$ cat config.mk
export PLATFORM = asap7
export DESIGN_NAME = mix_column_engine
export DESIGN_NICKNAME = d
export VERILOG_FILES = /design/src/rtl/aes_pkg.sv /design/src/rtl/gf_mul8.sv /design/src/rtl/mix_column_engine.sv
export SDC_FILE = /design/constraint.sdc
export NUM_CORES = 1
export LEC_CHECK = 0
export BUFFER_PORTS_ARGS = -buffer_cell BUFx2_ASAP7_75t_R
export CAP_MARGIN = 10
export CORE_UTILIZATION = 36
export CORNER = TC
export DETAILED_ROUTE_END_ITERATION = 10
export GPL_TIMING_DRIVEN = 0
export PLACE_DENSITY = 0.56
export SKIP_LAST_GASP = 1
export SYNTH_ARGS = -nofsm -noshare
export SYNTH_HDL_FRONTEND = slang
export SYNTH_SLANG_ARGS = --single-unit
$ cat constraint.sdc
# times in ps, capacitances in fF
create_clock -name clk -period 1920 [get_ports clk]
set_clock_uncertainty 5 [all_clocks]
set_input_delay 192 -clock clk [delete_from_list [all_inputs] [get_ports clk]]
set_output_delay 192 -clock clk [all_outputs]
set_load 2 [all_outputs]
$ cat src/rtl/aes_pkg.sv
// Shared AES constants, mode/FSM encodings and the xtime helper
// used by the MixColumns engine and its GF(2^8) multipliers.
package aes_pkg;

  localparam logic [7:0] AES_POLY = 8'h1B;

  typedef enum logic {
    MODE_FWD = 1'b0,
    MODE_INV = 1'b1
  } mode_e;

  typedef enum logic [1:0] {
    ST_IDLE = 2'd0,
    ST_BUSY = 2'd1,
    ST_DONE = 2'd2
  } state_e;

  // Rotation-0 coefficient row; coefficient j sits at bits [8j +: 8].
  localparam logic [31:0] FWD_COEF = 32'h01010302;
  localparam logic [31:0] INV_COEF = 32'h090D0B0E;

  function automatic logic [7:0] xtime(input logic [7:0] a);
    return {a[6:0], 1'b0} ^ (a[7] ? AES_POLY : 8'h00);
  endfunction

endpackage

$ cat src/rtl/gf_mul8.sv
// Combinational GF(2^8) multiplier: accumulates xtime powers of a_i
// selected by the bits of the runtime operand b_i.
module gf_mul8
  import aes_pkg::*;
(
  input  logic [7:0] a_i,
  input  logic [7:0] b_i,
  output logic [7:0] p_o
);

  always_comb begin
    logic [7:0] pow_d;
    p_o   = 8'h00;
    pow_d = a_i;
    for (int i = 0; i < 8; i++) begin
      if (b_i[i]) p_o = p_o ^ pow_d;
      pow_d = xtime(pow_d);
    end
  end

endmodule

$ cat src/rtl/mix_column_engine.sv
// Iterative (Inv)MixColumns engine: one column datapath reused across NCOL
// columns, one column per cycle, with a valid/ready handshake on both sides.
module mix_column_engine
  import aes_pkg::*;
#(
  parameter int NCOL = 4
) (
  input  logic              clk,
  input  logic              rst,
  input  logic              in_valid,
  output logic              in_ready,
  input  logic              mode,
  input  logic [32*NCOL-1:0] state_in,
  output logic              out_valid,
  input  logic              out_ready,
  output logic [32*NCOL-1:0] state_out
);

  localparam int CW    = (NCOL > 1) ? $clog2(NCOL) : 1;
  localparam int NSLOT = 1 << CW;

  generate
    if (NCOL < 1 || NCOL > 8) begin : g_ncol_check
      $error("mix_column_engine: NCOL must be in 1..8");
    end
  endgenerate

  state_e              state_q;
  logic [CW-1:0]       cnt_q;
  mode_e               mode_q;
  logic [32*NCOL-1:0]  in_q;
  logic [32*NCOL-1:0]  res_q;

  logic [31:0] col_slot [NSLOT];
  logic [31:0] col_d;
  logic [31:0] coef_d;
  logic [31:0] mix_d;
  logic [7:0]  prod [4][4];

  genvar gi, gk;

  // Padding slots keep the column mux index exactly CW bits wide.
  generate
    for (gi = 0; gi < NSLOT; gi++) begin : g_slot
      if (gi < NCOL) begin : g_used
        assign col_slot[gi] = in_q[32*gi +: 32];
      end else begin : g_pad
        assign col_slot[gi] = 32'h0;
      end
    end
  endgenerate

  assign col_d  = col_slot[cnt_q];
  assign coef_d = (mode_q == MODE_INV) ? INV_COEF : FWD_COEF;

  // Row r, input byte k uses coefficient (k - r) mod 4 of the rotation-0 row.
  generate
    for (gi = 0; gi < 4; gi++) begin : g_row
      for (gk = 0; gk < 4; gk++) begin : g_term
        gf_mul8 u_mul (
          .a_i (col_d[8*gk +: 8]),
          .b_i (coef_d[8*((gk - gi + 4) % 4) +: 8]),
          .p_o (prod[gi][gk])
        );
      end
      assign mix_d[8*gi +: 8] = prod[gi][0] ^ prod[gi][1] ^ prod[gi][2] ^ prod[gi][3];
    end
  endgenerate

  always_ff @(posedge clk or posedge rst) begin
    if (rst) begin
      state_q <= ST_IDLE;
      cnt_q   <= '0;
      mode_q  <= MODE_FWD;
      in_q    <= '0;
      res_q   <= '0;
    end else begin
      case (state_q)
        ST_IDLE: begin
          if (in_valid) begin
            in_q    <= state_in;
            mode_q  <= mode_e'(mode);
            cnt_q   <= '0;
            state_q <= ST_BUSY;
          end
        end
        ST_BUSY: begin
          for (int c = 0; c < NCOL; c++) begin
            if (cnt_q == CW'(c)) res_q[32*c +: 32] <= mix_d;
          end
          if (cnt_q == CW'(NCOL - 1)) begin
            cnt_q   <= '0;
            state_q <= ST_DONE;
          end else begin
            cnt_q <= cnt_q + 1'b1;
          end
        end
        ST_DONE: begin
          if (out_ready) state_q <= ST_IDLE;
        end
        default: state_q <= ST_IDLE;
      endcase
    end
  end

  assign in_ready  = (state_q == ST_IDLE);
  assign out_valid = (state_q == ST_DONE);
  assign state_out = res_q;

endmodule

# Word-level counts from Yosys, hierarchy flattened
# Cells that the tools add are included.
# W data, S select, Z words.
[classes]
reduce_logical = 10
n_mux = 167
n_bitwise = 153
eq_ne = 8
addsub = 1
magnitude_cmp = 1
[ops]
columns = ["cell", "count"]
rows = [
  ["$xor A8 B8 Y8", 152],
  ["$mux W8", 128],
  ["$mux W5", 28],
  ["$bmux W32 S2", 1],
  ["$mux W32", 2],
  ["$mux W28", 1],
  ["$reduce_and A2 Y1", 6],
  ["$mux W2", 5],
  ["$eq A2 B2 Y1 const B", 3],
  ["$pmux W2 S3", 1],
  ["$eq A2 B1 Y1 const B", 2],
  ["$logic_not A2 Y1", 2],
  ["$ne A2 B2 Y1 const B", 2],
  ["$pmux W2 S2", 1],
  ["$ge A3 B3 Y1 const B", 1],
  ["$not A2 Y3", 1],
  ["$reduce_and A3 Y1", 1],
  ["$add A2 B1 Y2 const B", 1],
  ["$ne A2 B1 Y1 const B", 1],
  ["$reduce_bool A2 Y1", 1],
]
[word_totals]
output_inout_bits = 130
ff_bits = 261
wordCells = 348
input_bits = 133

# Logic depth before layout (Yosys ltp)
# Gate-level depths: netlist of the first run.
[depth]
ltp_word = 23
depth_mapped = 13
mapped_depth_nobuf = 10

# Hierarchy
# A second synthesis of the first run with hierarchy kept.
[unflattened]
hier_cells = 3987
hier_area_um2 = 537.025
[by_module_without_submodules]
columns = ["mod", "area_each_um2", "seq_area_each_um2", "cells_per_inst", "n_inst"]
rows = [
  ["gf_mul8 (g_row[0].g_term[1].u_mul ...)", 20.645, 0.000, 168, 15],
  ["mix_column_engine", 207.692, 98.940, 1314, 1],
  ["gf_mul8 (g_row[0].g_term[0].u_mul)", 19.654, 0.000, 153, 1],
]

# Worst setup path after synthesis of the first run
# No wires, ideal clock.
[synth_timing]
path_kind = "flip-flop to flip-flop"
startpoint = "register cnt_q[0]"
endpoint = "register res_q[65], in the netlist state_out[65]"
period_less_slack_ps = 448.2
stages_incl_launch_ff = 14
path_slack_ps = 1471.8
path_buffers = 4
setup_ps = 18.9
t_required_ps = 1896.1
arrival_ps = 424.3
path_cell_list = "DFFASRHQNx1 -> BUFx6f -> BUFx12f -> BUFx4f -> BUFx6f -> OA211x2 -> NOR2x2 -> XNOR2x2 -> XOR2x2 -> AO21x1 -> XNOR2x1 -> XNOR2x2 -> NAND2x1 -> OA21x2"
[synth_via]
elab_chain_len = 23
word_cells_on_any_way = 125
classes_between = "1 x eq/ne; 63 x mux; 60 x bitwise; 1 x reduce/logical"
[synth_lines]
columns = ["item", "line", "source"]
rows = [
  ["start, declared", "mix_column_engine.sv:29", "logic [CW-1:0] cnt_q;"],
  ["start signal, assigned", "mix_column_engine.sv:95", "cnt_q <= cnt_q + 1'b1;"],
  ["$not A2 Y3 (not written as such)", "mix_column_engine.sv:53", "assign col_d = col_slot[cnt_q];"],
  ["$bmux W32 S2", "mix_column_engine.sv:53", ""],
  ["$mux W32 (not written as such) (2 in a row)", "mix_column_engine.sv:53", ""],
  ["$mux W5", "aes_pkg.sv:23", "return {a[6:0], 1'b0} ^ (a[7] ? AES_POLY : 8'h00);"],
  ["$xor A8 B8 Y8", "aes_pkg.sv:23", ""],
  ["$xor A8 B8 Y8", "gf_mul8.sv:16", "if (b_i[i]) p_o = p_o ^ pow_d;"],
  ["$mux W8", "gf_mul8.sv:16", ""],
  ["$xor A8 B8 Y8", "gf_mul8.sv:16", ""],
  ["(+4 left out)", "-", ""],
  ["$mux W8", "gf_mul8.sv:16", ""],
  ["$xor A8 B8 Y8", "gf_mul8.sv:16", ""],
  ["$mux W8", "gf_mul8.sv:16", ""],
  ["$xor A8 B8 Y8", "gf_mul8.sv:16", ""],
  ["$mux W8", "gf_mul8.sv:16", ""],
  ["$xor A8 B8 Y8", "gf_mul8.sv:16", ""],
  ["$mux W8", "gf_mul8.sv:16", ""],
  ["$xor A8 B8 Y8 (3 in a row)", "mix_column_engine.sv:66", "assign mix_d[8*gi +: 8] = prod[gi][0] ^ prod[gi][1] ^ prod[gi][2] ^ prod[gi][3];"],
  ["end signal, assigned by index", "mix_column_engine.sv:89", "if (cnt_q == CW'(c)) res_q[32*c +: 32] <= mix_d;"],
  ["end, declared", "mix_column_engine.sv:32", "logic [32*NCOL-1:0] res_q;"],
]
# Parallel ways exist; a longest one is shown, timed or not. The select of a mux whose other input is x is not followed.
# A chain may end at the register's enable or synchronous reset.

# Worst setup path after layout of the first run
[layout_timing]
startpoint = "register cnt_q[1]"
endpoint = "register res_q[77], in the netlist state_out[77]"
[layout_via]
elab_chain_len = 22
word_cells_on_any_way = 121
classes_between = "1 x eq/ne; 59 x mux; 60 x bitwise; 1 x reduce/logical"
[layout_lines]
columns = ["item", "line"]
rows = [
  ["$not A2 Y3 (not written as such)", "mix_column_engine.sv:53"],
  ["$bmux W32 S2", "mix_column_engine.sv:53"],
  ["$mux W32 (not written as such) (2 in a row)", "mix_column_engine.sv:53"],
  ["$mux W8 (tied with other cells)", "gf_mul8.sv:16"],
  ["$xor A8 B8 Y8, on equally long branches", "gf_mul8.sv:16, aes_pkg.sv:23"],
  ["$mux W8 or $xor A8 B8 Y8 (tied branches)", "gf_mul8.sv:16, aes_pkg.sv:23"],
  ["$xor A8 B8 Y8", "gf_mul8.sv:16"],
  ["$mux W8", "gf_mul8.sv:16"],
  ["(+3 left out)", "-"],
  ["$mux W8", "gf_mul8.sv:16"],
  ["$xor A8 B8 Y8", "gf_mul8.sv:16"],
  ["$mux W8", "gf_mul8.sv:16"],
  ["$xor A8 B8 Y8", "gf_mul8.sv:16"],
  ["$mux W8", "gf_mul8.sv:16"],
  ["$xor A8 B8 Y8", "gf_mul8.sv:16"],
  ["$mux W8", "gf_mul8.sv:16"],
  ["$xor A8 B8 Y8 (3 in a row)", "mix_column_engine.sv:66"],
]
# Parallel ways exist; a longest one is shown, timed or not. The select of a mux whose other input is x is not followed.

==> results of run 1 <==
==> layout make-up <==
cell class              instances  area, µm²  area share, %
repair buffers                265       20.8           7.37
multi-input cells            1053        122           43.5
well taps                     236       6.88           2.44
inverters                     173       7.67           2.72
tie cells                     261       11.4           4.05
flip-flops and latches        261       98.9           35.1
clock buffers                  19       5.39           1.91
plain buffers                  90       7.65           2.72
clock inverters                 4      0.627          0.222
==> critical path, delay by kind of cell (launching register included) <==
family | cells | cell delay, ps
xor+xnor | 1 | 33
flops | 1 | 67
simple gates | 3 | 103
buf+inv | 3 | 92
compound gates | 5 | 187
==> layer usage <==
| metal | vias up | GRT usage (%) | wire [µm] |
|---|---|---|---|
| M4 | 131 | 1.97 | 478 |
| M7 | - | 0 | 0 |
| M2 | 9323 | 24.0 | 2600 |
| M6 | 0 | 0 | 0 |
| M5 | 2 | 1.48 | 163 |
| M1 | 5870 | - | - |
| M3 | 784 | 20.2 | 3100 |
==> cells by family (layout without fill, tap and decap cells) <==
| family | Yosys count | count (layout) | synth area share, % |
|---|---|---|---|
| AO/OA/AOI/OAI | 451 | 451 | 22.6 |
| XOR/XNOR | 210 | 210 | 14.4 |
| buffers and inverters | 263 | 551 | 6.45 |
| flip-flops | 261 | 261 | 41.8 |
| other | 1 | 261 | 0.0185 |
| AND/OR/NAND/NOR | 392 | 392 | 14.8 |
==> per-stage QoR <==
| stage | hold slack (ps) | area, µm² | utilization, % | cells | worst slack, ps |
|---|---|---|---|---|---|
| floorplan | 53.1 | 248 | - | 1838 | 1002 |
| global placement | 55.3 | 274 | 42.2 | 2335 | 758 |
| detailed placement | 55.9 | 276 | 42.5 | 2339 | 1416 |
| CTS | 55.5 | 282 | 43.4 | 2362 | 1412 |
| global route | 56.4 | 282 | 43.4 | 2362 | 1396 |
| finish | 55.9 | 282 | 43.4 | 2362 | 1406 |
==> registers in the layout, summed over array words and instances (netlist names) <==
signal     cells
cnt_q          2
state_q        2
state_out    128
in_q         128
mode_q         1
==> placed cells by master, fill, tap and decap left out, types with 41 or more instances in the layout <==
cell	count
XOR2x2	41
NOR2x1	63
BUFx2	332
AND2x2	133
NAND2x1	159
AO21x1	105
AOI21x1	52
OA21x2	158
INVx1	171
DFFASRHQNx1	261
OA211x2	48
TIEHIx1	261
XNOR2x2	143
==> worst paths after layout <==
path	endpoint	cells past startpoint
max	state_out[77]	12
min	in_q[127]	1
max reg2reg	state_out[77]	12
min reg2reg	in_q[127]	1
max in group asynchronous	state_out[26]	4
min in group asynchronous	in_q[23]	2
==> results.txt, run 1 <==
The die area is roughly 760 µm². The setup total negative slack came out at 0 ps. The die is around 28 µm tall.

The final critical-path share of the clock period is 26.7%. The global-route wire length before repair came out at about 9200 µm. The total vias in the final route came out at approximately 16000. The synthesized design spends more area on one cell type than any other, namely DFFASRHQNx1. Wires add up to 6330 µm. TritonCTS built the clock tree. The number of failing hold endpoints at the final stage came out at 0. The die extent in x is ~28 µm. Across all register-to-register paths, the minimum setup slack is 1406 ps. The actual transition at the worst max-transition pin is ~140 ps. The via-per-instance ratio is just under 7. The number of levels in the clock H-tree is 1.

Clock tree synthesis selected as its root buffer the cell BUFx8. The max-slew violation total from the final report is 0. The overall global routing resource usage is 9.79%. The first detailed-routing pass took 4 iterations.

The total of endpoints with negative setup slack in the final report came out at 0. The number of fill cells is about 3300. The number of synthesis warnings is 1. Setup repair after global routing left no endpoint under its margin. The maximum number of pins on one net before global-route repair came out at 58. Hold repair after CTS inserted 0 buffers.

At the end of routability-driven placement, the weighted congestion stood at roughly 0.58. The area of the placeable core is 650 µm². The signal on the critical path passes through INVx1 > BUFx3 > BUFx3 > AOI211x1 > OA211x2 > OA211x2 > OR4x1 > AND4x2 > OR3x1 > AO21x2 > XNOR2x1 > AO21x2.

The post-route minimum period came out at slightly above 500 ps. The clock edge transition at the registers on the reported setup and hold paths is approximately 17 ps. For this run, the leading register cell type out of synthesis is DFFASRHQNx1.

The stage delay of the slowest cell on the critical path came out at approximately 67 ps. Counting flops with an async set or reset pin after synthesis yields a share of between 90% and 100%. The startpoint identified for the worst register-to-register timing path is cnt_q[1].

The share of synthesized area in the top cell type comes to 41.8%. In this run the core area contains 94 standard-cell rows. The detailed-placement wirelength estimate came out at just over 5000 µm. The fraction of final layout cells with drive strength greater than 1 came out at a little under half. In this run the most critical hold path is launched from in_q[127].

The instance count of the mapped netlist came out at between 1500 and 2000. The post-CTS setup buffer count came out at 0. The number of buffers created by CTS is 17. The worst max-slew margin expressed relative to the limit is a little under three fifths.

The clock sink total came out at about 260. The critical path in this run is classified as reg2reg. Synthesis inferred 261 register bits. The mapped cell area came out at 237 µm². The DRC marker count from the first detailed-route iteration is about 360. The total overflow reported by the global router is 0.

The detail route stage leaves a number of antenna-violating nets equal to 0. The run finished with clean final reports. The required time reported for the critical path endpoint came out at slightly below 2000 ps. The upper clock frequency limit is 1950 MHz.

Of the synthesized area, sequential elements account for between 40% and 50%. The most common cell in the synthesized netlist is DFFASRHQNx1. The number of buffers between clock root and the deepest sink came out at 3. Data on the critical path arrives at its endpoint at 575 ps. Counting instances in the post-synthesis netlist gives the leading cell types as 261 x DFFASRHQNx1, 172 x INVx1, 159 x NAND2x1.

The maximum fanout count along the critical path came out at 10. Buffers placed on the I/O ports in this run total approximately 260. The latest clock arrival within the worst-skew pair is about 87 ps. The starting density of the core came out at 36.4%. After clock tree synthesis, the repair step resized 0 gates. During I/O placement, the number of pins put on the boundary was around 260. The endpoint type of the worst setup path is a flop. The per-cell routed wire length came out at around 2.7 µm. Across the run, the number of max-cap violations was 0. The number of global-route vias before repair came out at approximately 15000. The worst setup path is launched from a flop.

Each instance of the synthesized netlist takes up on average about 0.15 µm². On the critical path, the stage with the largest delay is an instance of DFFASRHQNx1. The tightest min-delay check is of the reg2reg type. The net count of the finished layout is ~2300. The number of unique standard cell types used by synthesis is 35. Relative to the synthesized area, the layout overhead comes to 19.0%.

The startpoint of the worst setup timing path is cnt_q[1]. The number of antenna cells inserted is 0. After synthesis, the cell types taking the most area are DFFASRHQNx1 42%, XNOR2x2 9.7%, OA21x2 6.8%. The DRC violations left is 0.
Power of run 1 is left out: the tool's default activity adds up to more than one toggle a clock period on the data nets, which glitch-free logic cannot reach.
==> run 2: changes to the inputs <==
Settings changed: PLACE_DENSITY 0.56 to 0.58.
Clock period 1920 ps to 460 ps, I/O delays scaled along.
==> run 2 against run 1 <==
Against the previous run:
- the run now ends with negative setup slack unresolved
- critical path depth unchanged
- register-to-register slack lost 1400 ps
- via count grew 9.1%
- sequential cell count unchanged
- maximum frequency is 6.7% higher
- setup slack got worse by 1400 ps
- die area unchanged
- count of clock-buffer cells in the layout rose by 5
- hold slack lost 48 ps
- non-clock buffer count up 320
- largest cell class unchanged
==> results.txt, run 2 (synthesis gave the netlist of run 1 again) <==
The flow ran to the end, but the final reports show violations. The final reports fail on negative setup slack. For this design, the slowest cell found on the critical path is DFFASRHQNx1. The worst hold path begins at state_in[60]. Setup slack on the worst reg-to-reg path comes out at -21 ps. The routed design could run at a clock period as short as roughly 480 ps.

At the end of the flow, the number of nets in the layout was 2575. The max-slew violation total from the final report came out at 0. The first routing iteration left about 330 violations.

The global-route wire length before repair came out at between 9000 and 10000 µm. The number of instances on the worst hold path is 4. The stage delay of the slowest cell on the critical path came out at around 63 ps.

The buffer and inverter count on the worst path is 2. Of all nets on the critical path, the largest fanout is 8. The detailed-placement wirelength estimate is between 5000 and 6000 µm. The library cell used most frequently in the layout, excluding fill and tap cells, is BUFx2. The number of global-route vias before repair is ~16000. The wire length on M4 came out at between 500 and 600 µm. Setup repair after global routing could not meet its margin everywhere. The latest clock arrival within the worst-skew pair is 89 ps.

The beginning of the worst register-to-register path is cnt_q[0]. The DRC violations left is 0. The clock sink total came out at 261. The placed standard-cell area came out at around 280 µm². The via-per-instance ratio came out at approximately 6.5.

The number of buffers created by CTS is 16. For the worst setup path, the data arrival time is approximately 540 ps. The wire length the detailed router placed on M2 came out at between 2000 and 3000 µm. In the post-route analysis, the smallest setup slack over all paths is -21.3 ps. Grouping stages by cell kind, the critical path spends the most delay in XOR/XNOR gates.

The tree is rooted in a BUFx8. The worst register-to-register path has a depth of 12. The actual transition at the worst max-transition pin is between 150 and 200 ps. The final critical path takes up 105% of the cycle.

approximately 260 I/O pins were placed. The number of placement rows came out at 94. STA classifies the critical path startpoint as a flop. The congestion estimate from routability-driven global placement came to ~0.58. At the worst endpoint, the required time is just over 500 ps. The synthesis-to-finish area growth came out at 30.7%. The number of antenna cells inserted is 0. TritonCTS built the clock tree.

The number of iterations in the first detailed-routing pass came out at 4. Walking the worst path, the cells encountered are BUFx6f > BUFx12f > AND2x4 > AOI211x1 > AOI211x1 > OR4x1 > OAI21x1 > XNOR2x2 > XOR2x2 > XNOR2x1 > XNOR2x2 > AOI21x1. The overall routed net length came out at approximately 6500 µm. The area of the placeable core came out at between 600 and 700 µm². The detailed-routed wire length on M3 is approximately 3200 µm. The upper clock frequency limit came out at around 2100 MHz. The capture instance of the worst register-to-register path is state_out[107]. The per-cell routed wire length came out at about 2.4 µm. The overall global routing resource usage is approximately a tenth.

The total vias in the final route came out at around 18000. In this run the worst hold path is classified as in2reg. The placement-stage worst setup slack came out at -39.4 ps. The die area is between 700 and 800 µm². The total of endpoints with negative setup slack in the final report came out at 111. The total overflow left after global routing is 0. The maximum number of pins on one net before global-route repair came out at 87. The number of input and output port buffers inserted is between 200 and 300. The die outline height came out at 27.6 µm. With fillers left out, the area of the finished cells amounts to a little over 300 µm². The fraction of final layout cells with drive strength greater than 1 is ~53%.

The number of fill cells came out at 3414. The starting density of the core came out at 36.4%. The terminating pin of the worst hold path is in_q[60]. The number of buffers between clock root and the deepest sink came out at 3. The die extent in x is about 28 µm. In the layout the commonest cells are 591 x BUFx2, 261 x DFFASRHQNx1, 261 x TIEHIx1. After clock tree synthesis, the clock-pin slew on the worst setup and hold paths is roughly 21 ps.

The number of failing hold endpoints at the final stage is 0. The count of max-cap constraint violations came out at 0. The number of instances in the placed design is around 2300. The detail route stage leaves a number of antenna-violating nets equal to 0. The number of levels in the clock H-tree came out at 1.

The filler-free cell count of the finished design is between 2000 and 3000. The endpoint type of the worst setup path is a flop. Measured against its own limit, the worst slew margin works out to 48.4%. The classification of the worst setup path is reg2reg.
==> run 2: cell types whose count changed in the layout (fill, tap and decap cells not counted), sizes merged <==
| cell | change |
|---|---|
| INV | +2 |
| BUF | +325 |
| CKINVDC | -1 |
==> run 2: metal layers <==
layer	GRT usage, %	share of wire [%]	vias up
M4	2.05	8.2	137
M2	23.9	40	9969
M5	1.42	2.1	0
M3	21.4	50	960
M7	0	0	-
M6	0	0	0
M1	-	-	6511
==> run 2: worst max path at each step <==
stage          depth (start not counted)      from              to  slack, ps
2_1_floorplan                         13  cnt_q[0]   state_out[65]         12
4_1_cts                               12  cnt_q[0]   state_out[13]        -11
5_1_grt                               12  cnt_q[0]   state_out[75]        -30
3_5_place_dp                          12  cnt_q[1]  state_out[107]        -39
6_report                              12  cnt_q[0]  state_out[107]        -21
3_3_place_gp                           2       rst  state_out[112]        -94
==> run 2: layout make-up <==
type / count / area [µm²] / share of cell area, %
Tie cell: 261 / 11.4 / 3.69
Timing Repair inverter: 1 / 0.0875 / 0.0283
Clock buffer: 24 / 5.99 / 1.94
Timing Repair Buffer: 587 / 45.4 / 14.7
Buffer: 88 / 8.54 / 2.76
Sequential cell: 261 / 98.9 / 32.0
Tap cell: 236 / 6.88 / 2.22
Inverter: 173 / 7.76 / 2.51
Multi-Input combinational cell: 1053 / 124 / 40.1
Clock inverter: 4 / 0.335 / 0.108
==> run 2: tightest hold or removal path, stage by stage <==
cell and delay, ps:
BUFx2 15, BUFx2 17, BUFx2 18, OA21x2 22
==> run 2: per-stage QoR <==
| stage | TNS [ps] | utilization, % | hold WS, ps |
|---|---|---|---|
| 2_1_floorplan | 0 | - | 46.9 |
| 3_3_place_gp | -20361 | 42.2 | 54.8 |
| 3_5_place_dp | -1512 | 42.4 | 55.9 |
| 4_1_cts | -390 | 47.3 | 0.473 |
| 5_1_grt | -2237 | 47.6 | 3.45 |
| 6_report | -1131 | 47.6 | 7.84 |
==> run 2: timing repair <==
item	CTS	global route
pin swaps	63	32
cloned	4	1
gates resized for setup	52	11
hold buffers	262	1
endpoints found under the setup margin	113	124
endpoints found under the hold margin	172	2
setup buffers	42	14
Power of run 2 is left out for the same reason.
==> run 3: changes to the inputs <==
Settings changed: MAX_ROUTING_LAYER set to M5.
==> run 3 against run 2 <==
Against the previous run:
- the flow still finishes with violations (negative setup slack)
- critical path depth unchanged
- routed wire length up 0.12%
- cell area about the same
- count of clock-buffer cells in the layout unchanged
- via count down 0.24%
- core utilization about the same
- hold slack about the same
- setup slack better by 2.3 ps
- sequential share of layout area about the same
- first-iteration DRC count up 4.0%
- maximum frequency up 0.48%
- die area unchanged
==> results.txt, run 3 (synthesis gave the netlist of run 1 again) <==
The number of placement rows came out at 94. After clock tree synthesis, the clock-pin slew on the worst setup and hold paths is ~17 ps. The repair_antennas step left the layout with diodes totalling 0. For the worst setup path, the data required time is between 500 and 600 ps.

The worst max-slew margin expressed relative to the limit is 44.4%. The global-route wire length before repair came out at a little under 10000 µm. Broken down by cell family, the worst path's largest delay share belongs to compound AO/OA/AOI/OAI gates. The number of nets still failing antenna checks after routing is 0.

Traced cell by cell, the critical path runs through BUFx6f > BUFx12f > AND2x2 > AO211x2 > OA211x2 > OA211x2 > OR4x1 > AND4x2 > OR3x1 > AO21x2 > XNOR2x1 > AO21x2. The library cell used most frequently in the layout, excluding fill and tap cells, is BUFx2. The checks that failed: negative setup slack. The number of iterations in the first detailed-routing pass came out at 4. The critical path contains buffers and inverters numbering 2 combined. The latest clock arrival within the worst-skew pair is just under 90 ps. The count of cells along the worst register-to-register path is 12. The overall global routing resource usage came out at around an eighth. The max-slew violation total from the final report is 0. The run finished, with violations left. For the worst setup path, the data arrival time is 542 ps.

In this run the number of H-tree levels came out at 1. The starting density of the core came out at ~36%. The overall routed net length is ~6500 µm. The number of buffers created by CTS is 16. The number of instances in the placed design came out at 2338. The actual transition at the worst max-transition pin is about 180 ps.

The upper clock frequency limit is 2090 MHz. The worst setup path is of the reg2reg kind. The die is between 20 and 30 µm wide.

The clock sink total came out at between 200 and 300. The number of instances on the worst hold path is 5. The endpoint type of the worst setup path is a flop. The slowest cell on the critical path is DFFASRHQNx1. The number of global-route vias before repair is about 16000.

Across the run, the number of max-cap violations was 0. The total overflow reported by the global router came out at 0. The setup total negative slack came out at -832 ps.

The total of endpoints with negative setup slack in the final report is 94. The per-cell routed wire length came out at roughly 2.4 µm. The die outline height is 27.6 µm. The number of buffers between clock root and the deepest sink came out at 3.

Setup repair after global routing could not meet its margin everywhere. The fraction of final layout cells with drive strength greater than 1 came out at between 50 and 60%. The path class of the tightest hold or removal check is in2reg. The number of top-level design ports is roughly 260. The root buffer cell chosen for the clock tree is BUFx8. The maximum number of pins on one net before global-route repair came out at 87. Of all nets on the critical path, the largest fanout is 10. Detailed routing inserted a total of 17500 vias.

The filler-free cell count of the finished design is about 2700. Dividing the detail-routed via count by the number of cells gives approximately 6.5. The number of failing hold endpoints at the final stage is 0. Across all setup checks in the final design, the least slack found is -19.0 ps. The placer congestion estimate came out at about 0.63. In this run the tool buffered the top-level ports with about 260 buffer cells. The DRC marker count from the first detailed-route iteration is 339. The final layout net count came out at about 2600. The worst path uses 104% of the clock period.

The top cell types in the final layout, fill and taps aside, are 591 x BUFx2, 261 x DFFASRHQNx1, 261 x TIEHIx1. The stage delay of the slowest cell on the critical path is approximately 62 ps. The number of cells on the critical path came out at 12. TritonCTS built the clock tree.

The synthesis-to-finish area growth is 30.8%. The post-route minimum period is around 480 ps. The DRC violations left came out at 0. The area of the placeable core came out at 650 µm². The die area came out at roughly 760 µm². The worst setup path is launched from a flop. The final hold slack is a little under 8 ps. The detailed-placement wirelength estimate came out at roughly 5000 µm.
run 3: cell types whose count changed in the layout (fill, tap and decap cells not counted), sizes merged:
cell  previous run  this run
BUF            699       701
run 3: worst reg2reg max path, stage delays in order, from the launching register on:
cell and delay [ps]:
DFFASRHQNx1 62, BUFx6f 31, BUFx12f 28, AND2x2 33
AO211x2 32, OA211x2 45, OA211x2 36, OR4x1 43
AND4x2 26, OR3x1 27, AO21x2 31, XNOR2x1 33
AO21x2 29
run 3: layer usage:
metal	routed length, µm	up-vias	track usage, %	share of wire (%)
M6	0	0	-	0
M5	139	0	1.50	2.2
M4	503	136	1.98	7.8
M7	0	-	-	0
M2	2590	9999	24.0	40
M3	3220	886	21.3	50
M1	-	6513	-	-
run 3: final timing paths:
kind | start | endpoint | slack, ps
max | cnt_q[0] | state_out[13] | -19
min | state_in[102] | in_q[102] | 8
max reg2reg | cnt_q[0] | state_out[13] | -19
min reg2reg | in_q[127] | in_q[127] | 56
max in group asynchronous | rst | in_q[1] | 263
min in group asynchronous | rst | state_out[84] | 18
run 3: repair_timing:
item | CTS | global route
setup buffers | 43 | 15
setup endpoints to repair | 115 | 121
hold buffers | 262 | 1
pin swaps | 63 | 32
resized for setup | 52 | 11
endpoints found under the hold margin | 172 | 2
gates cloned | 4 | 1
run 3: cell type report:
| class | count | area, µm² |
|---|---|---|
| fillers | 3415 | 340 |
| multi-input cells | 1053 | 124 |
| flip-flops and latches | 261 | 98.9 |
| repair buffers | 589 | 45.6 |
| tie cells | 261 | 11.4 |
| plain buffers | 88 | 8.54 |
| inverters | 173 | 7.76 |
| well taps | 236 | 6.88 |
| clock buffers | 24 | 5.99 |
| clock inverters | 4 | 0.335 |
| repair inverters | 1 | 0.0875 |
run 3: per-stage QoR:
step                util [%]  area, µm²  setup slack, ps
detailed placement      42.4        275            -39.5
floorplan                  -        248             11.8
global placement        42.2        274            -93.9
global route            47.7        310            -29.4
finish                  47.7        310            -19.0
CTS                     47.3        308            -11.4
Power of run 3 is left out for the same reason.
